==> src/rtl/byte_fifo_pkg.sv <==
// Shared constants and helpers for the byte FIFO slice.
package byte_fifo_pkg;

  localparam int BYTE_W        = 8;
  localparam int DEFAULT_DEPTH = 8;

  function automatic int clog2(input int value);
    int r;
    int v;
    r = 0;
    v = value - 1;
    while (v > 0) begin
      r = r + 1;
      v = v >> 1;
    end
    return r;
  endfunction

endpackage

==> src/rtl/byte_fifo_if.sv <==
// Write/read/flag bundle between a FIFO and the logic that drives it.
interface byte_fifo_if #(
  parameter int DATA_W = 8,
  parameter int ADDR_W = 3
);

  logic              wr_en;
  logic [DATA_W-1:0] wr_data;
  logic              full;
  logic              rd_en;
  logic [DATA_W-1:0] rd_data;
  logic              rd_valid;
  logic              empty;
  logic [ADDR_W:0]   count;
  logic              overflow;
  logic              underflow;

  modport master (
    output wr_en, wr_data, rd_en,
    input  full, rd_data, rd_valid, empty, count, overflow, underflow
  );

  modport slave (
    input  wr_en, wr_data, rd_en,
    output full, rd_data, rd_valid, empty, count, overflow, underflow
  );

endinterface

==> src/rtl/byte_fifo_mem.sv <==
// DEPTH x DATA_W storage: one synchronous write port, one registered read port.
module byte_fifo_mem #(
  parameter int DATA_W = 8,
  parameter int DEPTH  = 8,
  parameter int ADDR_W = 3
) (
  input  logic              clk,
  input  logic              rst,
  input  logic              i_we,
  input  logic [ADDR_W-1:0] i_waddr,
  input  logic [DATA_W-1:0] i_wdata,
  input  logic              i_re,
  input  logic [ADDR_W-1:0] i_raddr,
  output logic [DATA_W-1:0] o_rdata
);

  logic [DATA_W-1:0] r_mem [DEPTH];
  logic [DATA_W-1:0] r_rdata;

  // Array itself carries no reset so it stays a plain distributed RAM.
  always_ff @(posedge clk) begin
    if (i_we) r_mem[i_waddr] <= i_wdata;
  end

  always_ff @(posedge clk) begin
    if (rst)       r_rdata <= '0;
    else if (i_re) r_rdata <= r_mem[i_raddr];
  end

  assign o_rdata = r_rdata;

endmodule

==> src/rtl/byte_fifo.sv <==
// Single-clock byte FIFO: pointers, occupancy counter, registered flags and error pulses.
module byte_fifo
  import byte_fifo_pkg::*;
#(
  parameter int DATA_W = BYTE_W,
  parameter int DEPTH  = DEFAULT_DEPTH,
  parameter int ADDR_W = clog2(DEPTH)
) (
  input  logic      clk,
  input  logic      reset,
  byte_fifo_if.slave bus
);

  localparam int              CNT_W    = ADDR_W + 1;
  localparam logic [CNT_W-1:0] LP_DEPTH = CNT_W'(DEPTH);

  logic [ADDR_W-1:0] r_wr_ptr;
  logic [ADDR_W-1:0] r_rd_ptr;
  logic [CNT_W-1:0]  r_count;
  logic              r_full;
  logic              r_empty;
  logic              r_rd_valid;
  logic              r_overflow;
  logic              r_underflow;

  logic              w_wr_acc;
  logic              w_rd_acc;
  logic [CNT_W-1:0]  w_count_nxt;
  logic [DATA_W-1:0] w_rd_data;

  // A read frees a slot in the same cycle, so a write to a full FIFO is
  // accepted whenever a read accompanies it.
  always_comb begin
    w_wr_acc    = bus.wr_en & (~r_full | bus.rd_en);
    w_rd_acc    = bus.rd_en & ~r_empty;
    w_count_nxt = r_count;
    if (w_wr_acc & ~w_rd_acc)      w_count_nxt = r_count + 1'b1;
    else if (~w_wr_acc & w_rd_acc) w_count_nxt = r_count - 1'b1;
  end

  always_ff @(posedge clk) begin
    if (reset) begin
      r_wr_ptr    <= '0;
      r_rd_ptr    <= '0;
      r_count     <= '0;
      r_full      <= 1'b0;
      r_empty     <= 1'b1;
      r_rd_valid  <= 1'b0;
      r_overflow  <= 1'b0;
      r_underflow <= 1'b0;
    end else begin
      if (w_wr_acc) r_wr_ptr <= r_wr_ptr + 1'b1;
      if (w_rd_acc) r_rd_ptr <= r_rd_ptr + 1'b1;
      r_count     <= w_count_nxt;
      r_full      <= (w_count_nxt == LP_DEPTH);
      r_empty     <= (w_count_nxt == '0);
      r_rd_valid  <= w_rd_acc;
      r_overflow  <= bus.wr_en & r_full & ~bus.rd_en;
      r_underflow <= bus.rd_en & r_empty;
    end
  end

  byte_fifo_mem #(
    .DATA_W (DATA_W),
    .DEPTH  (DEPTH),
    .ADDR_W (ADDR_W)
  ) u_mem (
    .clk     (clk),
    .rst     (reset),
    .i_we    (w_wr_acc & ~reset),
    .i_waddr (r_wr_ptr),
    .i_wdata (bus.wr_data),
    .i_re    (w_rd_acc & ~reset),
    .i_raddr (r_rd_ptr),
    .o_rdata (w_rd_data)
  );

  assign bus.rd_data   = w_rd_data;
  assign bus.rd_valid  = r_rd_valid;
  assign bus.full      = r_full;
  assign bus.empty     = r_empty;
  assign bus.count     = r_count;
  assign bus.overflow  = r_overflow;
  assign bus.underflow = r_underflow;

endmodule

==> src/flat_wrapper.sv <==
// flat-port wrapper written by rule: the top's interface ports become plain ports
module byte_fifo_flat import byte_fifo_pkg::*;
#(
  parameter int DATA_W = BYTE_W,
  parameter int DEPTH  = DEFAULT_DEPTH,
  parameter int ADDR_W = clog2(DEPTH)
)
  (clk, reset, bus_wr_en, bus_wr_data, bus_rd_en, bus_full, bus_rd_data, bus_rd_valid, bus_empty, bus_count, bus_overflow, bus_underflow);
  byte_fifo_if #(.DATA_W(DATA_W), .ADDR_W(ADDR_W)) bus_i ();
  input  logic clk;
  input  logic reset;
  input wire logic [$bits(bus_i.wr_en)-1:0] bus_wr_en;
  input wire logic [$bits(bus_i.wr_data)-1:0] bus_wr_data;
  input wire logic [$bits(bus_i.rd_en)-1:0] bus_rd_en;
  output wire logic [$bits(bus_i.full)-1:0] bus_full;
  output wire logic [$bits(bus_i.rd_data)-1:0] bus_rd_data;
  output wire logic [$bits(bus_i.rd_valid)-1:0] bus_rd_valid;
  output wire logic [$bits(bus_i.empty)-1:0] bus_empty;
  output wire logic [$bits(bus_i.count)-1:0] bus_count;
  output wire logic [$bits(bus_i.overflow)-1:0] bus_overflow;
  output wire logic [$bits(bus_i.underflow)-1:0] bus_underflow;
  assign bus_i.wr_en = bus_wr_en;
  assign bus_i.wr_data = bus_wr_data;
  assign bus_i.rd_en = bus_rd_en;
  assign bus_full = bus_i.full;
  assign bus_rd_data = bus_i.rd_data;
  assign bus_rd_valid = bus_i.rd_valid;
  assign bus_empty = bus_i.empty;
  assign bus_count = bus_i.count;
  assign bus_overflow = bus_i.overflow;
  assign bus_underflow = bus_i.underflow;
  byte_fifo #(.DATA_W(DATA_W), .DEPTH(DEPTH), .ADDR_W(ADDR_W)) u_core (.clk(clk), .reset(reset), .bus(bus_i));
endmodule
==> config.mk <==
export PLATFORM = ihp-sg13g2
export DESIGN_NAME = byte_fifo_flat
export DESIGN_NICKNAME = d
export VERILOG_FILES = /design/src/rtl/byte_fifo_pkg.sv /design/src/rtl/byte_fifo_if.sv /design/src/rtl/byte_fifo_mem.sv /design/src/rtl/byte_fifo.sv /design/src/flat_wrapper.sv
export SDC_FILE = /design/constraint.sdc
export NUM_CORES = 1
export LEC_CHECK = 0
export BUFFER_PORTS_ARGS = -buffer_cell sg13g2_buf_4
export CORE_MARGIN = 25
export CORE_UTILIZATION = 30
export DETAILED_ROUTE_END_ITERATION = 10
export SLEW_MARGIN = 25
export SYNTH_ARGS = -nofsm -noshare
export SYNTH_HDL_FRONTEND = slang
export SYNTH_SLANG_ARGS = --single-unit
==> constraint.sdc <==
create_clock -name clk -period 1.1 [get_ports clk]
set_input_delay 0 -clock clk [delete_from_list [all_inputs] [get_ports clk]]
set_output_delay 0 -clock clk [all_outputs]
set_load 0.1 [all_outputs]
Word-level counts from Yosys, hierarchy flattened --
Memory sizes are Yosys's and may differ from the RTL's. A register that Yosys moved wholly into a read port is not among the register bits. Index checks and enable logic that the tools add are counted.
Word-level totals: register bits after elaboration 15, memories 1, bits of input ports 12, word-level logic and storage cells 35, output and inout bits 17, bits in writable memories 64
Memory list:
- u_core.u_mem.r_mem | words 8, width 8, read ports 1, clocked after memory_dff 1, write ports 1, RTL line byte_fifo_mem.sv:17 | logic [DATA_W-1:0] r_mem [DEPTH];
Operators by class: eq/ne operators 1, bitwise logic cells 16, reduce and logical (&&, ||, !) cells 1, add/subtract/negate cells 4, multiplexer cells 4
Operator list (count):
- $and 1x1->1 | 9
- $mux 4 | 2
- $add 3x1->3 const B | 2
- $not 1->1 | 6
- $add 4x1->4 const B | 1
- $eq 4x4->1 const B | 1
- $logic_not 4->1 | 1
- $sub 4x1->4 const B | 1
- $mux 1 | 2
- $or 1x1->1 | 1

Longest topological paths before layout --
Gate-level depths: netlist of run 1.
depth after elaboration 8, depth in mapped cells 6, mapped depth without buffers 4

Modules after synthesis --
Synthesis of run 1 repeated with hierarchy kept, for this count alone.
Second synthesis, totals: cells, all modules 345, area, all modules 7843.6 um^2
By module, submodules not included:
- byte_fifo_mem | cells each 254, seq. area each 3527.2 um^2, area an instance 6335.9 um^2, times used 1
- byte_fifo | cells each 91, seq. area each 734.8 um^2, area an instance 1507.7 um^2, times used 1

Worst setup path after synthesis of run 1 --
No wires, ideal clock.
path kind register to register, start point register u_core.r_full, in the netlist u_core.bus.full, end point memory u_core.u_mem.r_mem[0][0], data arrival time 1347 ps, period minus slack after synthesis 1469 ps, path slack -369 ps, path buffers 0, cell stages (with the launch flop) 5, setup time 122 ps, required time 978 ps, cell sequence dfrbpq_1 nand2b_2 nand4_1 nor3_2 mux2_1
Between the ends: longest elaborated chain between the ends 6
RTL lines:
- start, declared | RTL line byte_fifo.sv:20 | logic r_full;
- start signal, assigned | RTL line byte_fifo.sv:55 | r_full <= (w_count_nxt == LP_DEPTH);
- $not 1->1 | RTL line byte_fifo.sv:34 | w_wr_acc = bus.wr_en & (~r_full | bus.rd_en);
- $or 1x1->1 | RTL line byte_fifo.sv:34
- $and 1x1->1 | RTL line byte_fifo.sv:34
- $and 1x1->1 | RTL line byte_fifo.sv:70 | .i_we (w_wr_acc & ~reset),
- $mux 1 | RTL line byte_fifo_mem.sv:22 | if (i_we) r_mem[i_waddr] <= i_wdata;
- $mux 1 (not written as such) | RTL line byte_fifo_mem.sv:22
- end, declared | RTL line byte_fifo_mem.sv:17
No other way between the ends.

Final worst setup path of run 1 --
start point input port bus_rd_en, end point memory u_core.u_mem.r_mem[5][3]
Between the ends: longest elaborated chain between the ends 5
RTL lines:
- start, declared | RTL line flat_wrapper.sv:14 | input wire logic [$bits(bus_i.rd_en)-1:0] bus_rd_en;
- $or 1x1->1 | RTL line byte_fifo.sv:34
- $and 1x1->1 | RTL line byte_fifo.sv:34
- $and 1x1->1 | RTL line byte_fifo.sv:70
- $mux 1 | RTL line byte_fifo_mem.sv:22
- $mux 1 (not written as such) | RTL line byte_fifo_mem.sv:22
No other way between the ends.

==> impl_summary.log, run 1 <==
INFO  metric outcome = finished with violations
INFO  metric violations = max-fanout violations
INFO  metric gp_routability_congestion = 0.4774
INFO  metric finalHoldViolations = 0
INFO  metric critical_path.max_stage_delay = 0.35 ns
INFO  metric dieWidth = 205.5 µm
INFO  metric crit_fanout = 6
INFO  metric clockBufferDepth = 2
INFO  metric num_vias = 2595
INFO  metric r2r_end = u_core.u_mem.r_mem[5][3]
INFO  metric syn-cell-area = 7254 µm²
INFO  metric synthTopCellsByArea = sg13g2_dfrbpq_1 59%, sg13g2_mux2_1 21%, sg13g2_mux4_1 4.2%
INFO  metric grt_setup_unrepaired = yes
INFO  metric dominantRegCellSynth = sg13g2_dfrbpq_1
INFO  metric floorplan.initialDensity = 30.94%
INFO  metric grt.overflow.total = 0
INFO  metric slew-limit-headroom = 80.25%
INFO  metric share_seq_of_total_power = 53.9%
INFO  metric fp-row-count = 40
INFO  metric slew_violations = 0
INFO  metric total_leakage_power = 923.3 nW
INFO  metric worstPathArrival = 1.26 ns
INFO  metric critical_path.endpoint_type = flop
INFO  metric timing.critical_path.depth = 7
INFO  metric design_power_total = 9.559 mW
INFO  metric clkSinkCount = 87
INFO  metric cts_tree = built
INFO  metric timing.clock.skew = 0.006109 ns
INFO  metric io-pin-count = 29
INFO  metric p_comb_share = 11.9%
INFO  metric cp-startpoint = bus_rd_en
INFO  metric layout_common_cells = 87 x sg13g2_tiehi, 82 x sg13g2_mux2_1, 82 x sg13g2_dfrbpq_1, 32 x sg13g2_buf_4, 24 x sg13g2_nor2_1
INFO  metric final_layout_size_suffix_gt1_share = 16.60%
INFO  metric worst_slew_pin_slew = 0.4952 ns
INFO  metric synth_seq_cells = 87
INFO  metric min_path_type = input pin to flop
INFO  metric timing.fmax = 924.2 MHz
INFO  metric layout.core_utilization = 40.98%
INFO  metric port-buffer-count = 28
INFO  metric synth-warning-count = 1
INFO  metric grt_start_max_net_pins = 17
INFO  metric layout_commonest_cell = sg13g2_tiehi
INFO  metric postRouteAntennaNets = 0
INFO  metric clk_transition_reported_paths = 0.03 ns
INFO  metric netSwitchingFraction = 18.04%
INFO  metric ys_seq_area_share = 58.75%
INFO  metric netSwitchingPower = 1.725 mW
INFO  metric post-synth-top-area-cell = sg13g2_dfrbpq_1
INFO  metric power_frac_clock = 34.2%
INFO  metric die_area = 42230 µm²
INFO  metric avgRoutedWirePerCell = 25.66 µm
INFO  metric critical-path-slowest-cell = sg13g2_dlygate4sd3_1
INFO  metric critPathLaunchType = input pin
INFO  metric crit_chain = dlygate4sd3_1 -> buf_4 -> nand2b_2 -> and4_1 -> nand3_1 -> buf_1 -> mux2_1
INFO  metric cp_num_buf_inv = 3
INFO  metric htree_levels = 4
INFO  metric routed_wl = 12370 µm
INFO  metric ir_worst_vdd = 8.393 mV
INFO  metric number_of_max_fanout_violations_in_the_final_report = 1
INFO  metric critical_path.endpoint = u_core.u_mem.r_mem[5][3]
INFO  metric number_of_tap_cells_inserted = 0
INFO  metric power_report.internal_total = 7.834 mW
INFO  metric path_class = input pin to flop
INFO  metric worst_r2r_path_depth = 5
INFO  metric core_region_area = 23440 µm²
INFO  metric cts.root.buffer_cell = sg13g2_buf_8
INFO  metric rrSetupSlack = 0.04 ns
INFO  metric power_per_cell_area = 995.0 nW/µm²
INFO  metric antenna_violations_before_repair = 0
INFO  metric min_path_cells = 3
INFO  metric dp_hpwl = 9075 µm
INFO  metric area.sequential = 4271 µm²
INFO  metric worst_skew_pair_later_pin_latency = 0.30 ns
INFO  metric number_of_global_route_vias_before_repair = 2893
INFO  metric r2r-start = u_core.bus.full
INFO  metric dieHeight = 205.5 µm
INFO  metric finalSetupViolations = 0
INFO  metric synthDominantCellAreaShare = 58.75%
INFO  metric netlist-cell-type-count = 28
INFO  metric post_synth.cell_area_avg = 23.86 µm²
INFO  metric fillCellCount = 1434
INFO  metric cap_viol_max_count = 0
INFO  metric min_period = 1.082 ns
INFO  metric first_pass_iters = 4
INFO  metric finalCritPeriodShare = 98.37%
INFO  metric syn_to_final_growth = 32.44%
INFO  metric grt_first_pass_wirelength = 19520 µm
INFO  metric final_net_count = 481
INFO  metric cpLargestDelayFamily = buffers and inverters
INFO  metric timing.critical_path.required = 1.28 ns
INFO  metric cts_inserted_buffers = 17
INFO  metric synthesis.instances = 304
INFO  metric multi_input_comb_area = 2870 µm²
INFO  metric drc = 0
INFO  metric grtUsageTotal = 4.133%
INFO  metric post_drt_via_cell_ratio = 5.384
INFO  metric diodes = 0
INFO  metric initialDrtViolationCount = 95
power by group through the flow:
stage	clock network (mW)	registers [mW]	logic, mW
2_1_floorplan	0	5.32	0.657
3_3_place_gp	0	5.17	1.08
3_5_place_dp	0	5.19	1.10
4_1_cts	3.34	5.15	1.13
5_1_grt	3.46	5.18	1.23
6_report	3.27	5.15	1.14
kinds of logic (layout without fill, tap and decap cells):
kind of cell	Yosys count	count (layout)	synth area share (%)
buf+inv	20	112	1.876
mux	90	90	24.71
simple gates	84	84	10.76
flops	87	87	58.75
compound gates	16	16	2.601
xor+xnor	6	6	1.201
other cells	1	87	0.1001
cells in the mapped netlist (3+ instances only):
cell type        count
sg13g2_dfrbpq_1     87
sg13g2_mux2_1       82
sg13g2_nor2_1       24
sg13g2_buf_1        11
sg13g2_nand3_1      11
sg13g2_a21o_1       10
sg13g2_mux4_1        8
sg13g2_nor2b_1       8
sg13g2_nor4_1        8
sg13g2_inv_1         7
sg13g2_nand2_1       7
sg13g2_nor3_1        7
sg13g2_nand4_1       4
sg13g2_nor3_2        4
sg13g2_xnor2_1       4
sg13g2_a21oi_1       3
sg13g2_nand2b_1      3
worst min-delay path by stage:
stage,start,endpoint,slack [ns]
6_report,reset,u_core.bus.count[1],0.25
5_1_grt,reset,u_core.bus.count[1],0.24
4_1_cts,reset,u_core.bus.count[1],0.23
3_5_place_dp,bus_rd_en,u_core.bus.underflow,0.17
3_3_place_gp,bus_rd_en,u_core.bus.underflow,0.17
2_1_floorplan,bus_rd_en,u_core.bus.underflow,0.09
metrics by stage:
stage                     TNS [ns]  cell area [µm²]  instances  setup slack, ns  hold WS [ns]
after floorplan             -7.492             7894        390          -0.2392       0.09047
after global placement           0             8517        437          0.02613        0.1748
after detailed placement         0             8517        437          0.02820        0.1725
after CTS                        0             9538        480          0.01574        0.2334
after global routing       -0.1178             9607        482         -0.02429        0.2386
final                            0             9607        482          0.01797        0.2483
area by class of cell:
cell class	count	area share [%]
Tie cell	87	6.572
Timing Repair Buffer	73	9.915
Inverter	7	0.4155
Clock buffer	23	8.253
Sequential cell	87	44.46
Multi-Input combinational cell	196	29.88
Clock inverter	9	0.5099
per-layer routing:
metal   routed length [µm]  vias to the layer above  global-route usage, %
Metal3                5548                       12                  6.840
Metal5                   0                        -                      0
Metal4                  89                        0                      0
Metal2                6728                     1153                  10.03
Metal1                   -                     1430                      -
state kept, by name, summed over array words and instances, names as in the netlist:
name                  count
u_core.u_mem.r_mem       64
u_core.u_mem.o_rdata      8
u_core.bus.count          4
u_core.r_rd_ptr           3
u_core.r_wr_ptr           3
u_core.bus.empty          1
u_core.bus.full           1
u_core.bus.overflow       1
u_core.bus.rd_valid       1
u_core.bus.underflow      1
worst reg2reg max path, delay by kind of cell, from the launching register on:
family,cells,stage delay (ns)
buffers and inverters,1,0.18
DFF,1,0.18
muxes,1,0.17
and+or+nand+nor,3,0.42
what timing repair did:
| action | in CTS | in global routing |
|---|---|---|
| gates resized for setup | 0 | 12 |
| hold buffers | 11 | 0 |
| endpoints found under the hold margin | 73 | 0 |
| setup buffers | 0 | 2 |
| endpoints found under the setup margin | 0 | 49 |
No activity file was read; power rests on OpenSTA's default activity.
==> run 2, diff against run 1 <==
Settings changed: CELL_PAD_IN_SITES_DETAIL_PLACEMENT set to 0, CELL_PAD_IN_SITES_GLOBAL_PLACEMENT set to 1, PLACE_DENSITY_LB_ADDON set to 0.1, SYNTH_HIERARCHICAL set to 1.
==> impl_summary.log, run 2 <==
INFO  metric grt.overflow.total = 0
INFO  metric outcome = finished with violations
INFO  metric cpLargestDelayFamily = buffers and inverters
INFO  metric clkSinkCount = 87
INFO  metric number_of_global_route_vias_before_repair = 2995
INFO  metric htree_levels = 4
INFO  metric clk_transition_reported_paths = 0.03 ns
INFO  metric routed_wl = 13610 µm
INFO  metric crit_fanout = 8
INFO  metric core_region_area = 25530 µm²
INFO  metric antenna_violations_before_repair = 0
INFO  metric diodes = 0
INFO  metric design_area = 9997 µm²
INFO  metric synth_seq_cells = 87
INFO  metric violations = max-fanout violations
INFO  metric worst_path_most_repeated_cell = sg13g2_buf_1
INFO  metric synthTopCellsByCount = 87 x sg13g2_dfrbpq_1, 65 x sg13g2_mux2_1, 42 x sg13g2_o21ai_1
INFO  metric worst_skew_pair_later_pin_latency = 0.30 ns
INFO  metric path_class = input pin to flop
INFO  metric fin_ws = 0.06681 ns
INFO  metric final.setup.tns = 0 ns
INFO  metric synth_most_common_cell = sg13g2_dfrbpq_1
INFO  metric cts_inserted_buffers = 17
INFO  metric synthesis.instances = 345
INFO  metric number_of_max_fanout_violations_in_the_final_report = 1
INFO  metric grt_setup_unrepaired = no
INFO  metric ir_worst_vdd = 8.093 mV
INFO  metric min_path_type = input pin to flop
INFO  metric critPathLaunchType = input pin
INFO  metric syn-cell-area = 7844 µm²
INFO  metric port-buffer-count = 28
INFO  metric synth-warning-count = 5
INFO  metric min_period = 1.033 ns
INFO  metric finalSetupViolations = 0
INFO  metric syn_to_final_growth = 27.46%
INFO  metric first_pass_iters = 4
INFO  metric design_power_total = 9.823 mW
INFO  metric cts_tree = built
INFO  metric finalCritPeriodShare = 93.93%
INFO  metric final-instance-count-excl-fill = 519
INFO  metric final_net_count = 524
INFO  metric die_area = 44810 µm²
INFO  metric worstPathArrival = 1.21 ns
INFO  metric critical_path.endpoint_type = flop
INFO  metric gp_routability_congestion = 0.4915
INFO  metric cp_num_buf_inv = 4
INFO  metric fp-row-count = 42
INFO  metric power_per_cell_area = 982.6 nW/µm²
INFO  metric ys_seq_area_share = 54.34%
INFO  metric clockBufferDepth = 2
INFO  metric layout.core_utilization = 39.16%
INFO  metric timing.critical_path.required = 1.28 ns
INFO  metric dieWidth = 211.7 µm
INFO  metric layout_commonest_cell = sg13g2_tiehi
INFO  metric place_worst_setup_slack = 0.04375 ns
INFO  metric netlist-cell-type-count = 33
INFO  metric postRouteAntennaNets = 0
INFO  metric grt_first_pass_wirelength = 20790 µm
INFO  metric crit_chain = dlygate4sd3_1 -> buf_4 -> nand2b_1 -> buf_1 -> nand3_1 -> buf_1 -> xor2_1 -> nand2_2 -> mux2_1
INFO  metric timing.fmax = 967.9 MHz
INFO  metric cts.root.buffer_cell = sg13g2_buf_8
INFO  metric synthDominantCellAreaShare = 54.34%
INFO  metric post-synth-top-area-cell = sg13g2_dfrbpq_1
INFO  metric finalHoldViolations = 0
INFO  metric slew-limit-headroom = 90.84%
INFO  metric floorplan.initialDensity = 30.72%
INFO  metric critical-path-slowest-cell = sg13g2_dlygate4sd3_1
INFO  metric layout_common_cells = 87 x sg13g2_tiehi, 83 x sg13g2_dfrbpq_1, 65 x sg13g2_mux2_1, 42 x sg13g2_o21ai_1, 33 x sg13g2_buf_4
INFO  metric avgRoutedWirePerCell = 26.23 µm
INFO  metric num_vias = 2779
INFO  metric critical_path.max_stage_delay = 0.35 ns
INFO  metric registers.top_by_ff_count = u_core/u_mem/r_mem
INFO  metric post_drt_via_cell_ratio = 5.355
INFO  metric grt_start_max_net_pins = 17
INFO  metric io-pin-count = 29
INFO  metric slew_violations = 0
INFO  metric synthTopCellsByArea = sg13g2_dfrbpq_1 54%, sg13g2_mux2_1 15%, sg13g2_o21ai_1 4.9%
INFO  metric timing.clock.skew = 0.002822 ns
INFO  metric worst_slew_pin_slew = 0.2297 ns
INFO  metric number_of_tap_cells_inserted = 0
INFO  metric timing.hold.ws = 0.2467 ns
INFO  metric dp_hpwl = 10050 µm
INFO  metric post_synth.cell_area_avg = 22.74 µm²
INFO  metric final_layout_size_suffix_gt1_share = 21.58%
INFO  metric cap_viol_max_count = 0
INFO  metric grtUsageTotal = 4.284%
INFO  metric inst_count_dp = 479
INFO  metric dieHeight = 211.7 µm
INFO  metric largest_reg_flops = 64
INFO  metric drc = 0
INFO  metric initialDrtViolationCount = 128
INFO  metric placement.cell_area = 8976 µm²
INFO  metric total_leakage_power = 1038 nW
INFO  metric dominantRegCellSynth = sg13g2_dfrbpq_1
[run 2: path summary, 6_finish.rpt]
check	depth (start not counted)	end	slack (ns)	from
worst min register to register	1	u_core/u_mem/r_mem[7][6]	0.31	u_core/u_mem/r_mem[7][6]
worst max register to register	7	u_core/bus.count[3]	0.07	u_core/bus.full
worst min-delay path	3	u_core/bus.count[1]	0.25	reset
worst max-delay path	9	u_core/bus.count[3]	0.07	bus_rd_en
[run 2: worst min-delay path: cells and delay by family]
family	cells	cell delay, ns
buffers and inverters	2	0.47
and+or+nand+nor	1	0.04
[run 2: cell type report]
class                      count  area [µm²]
timing repair buffer          81        1096
tie                           87       631.4
clock inverter                 9       48.99
clock buffer                  17       749.3
multi-input combinational    233        3175
inverter                       5       27.22
fill                        1563       15530
sequential                    87        4269
[run 2: kinds of logic (layout without fill, tap and decap cells)]
kind of cell	count (synthesis)	after routing	synth area share (%)
AOI/OAI and AO/OA	56	56	7.078
xor gates and xnor gates	13	13	2.406
other	2	87	0.1851
muxes	73	73	18.92
DFF	87	87	54.34
buffers and inverters	23	112	5.159
and+or+nand+nor	91	91	11.91
[run 2: what timing repair did]
action | 4_1_cts | 5_1_grt
gates resized for setup | 0 | 5
hold buffers | 11 | 0
hold endpoints to repair | 71 | 0
setup endpoints to repair | 0 | 20
setup buffers | 0 | 3
[run 2: report_power, final]
group,internal (mW),switching (mW),total (mW)
clock network,2.20,1.03,3.23
registers,4.96,0.215,5.18
logic,0.688,0.731,1.42
total,7.85,1.97,9.82
[run 2: metal layers]
metal,wire (µm),track usage [%]
Metal2,7189,10.08
Metal4,28,0
Metal5,0,0
Metal3,6394,7.331
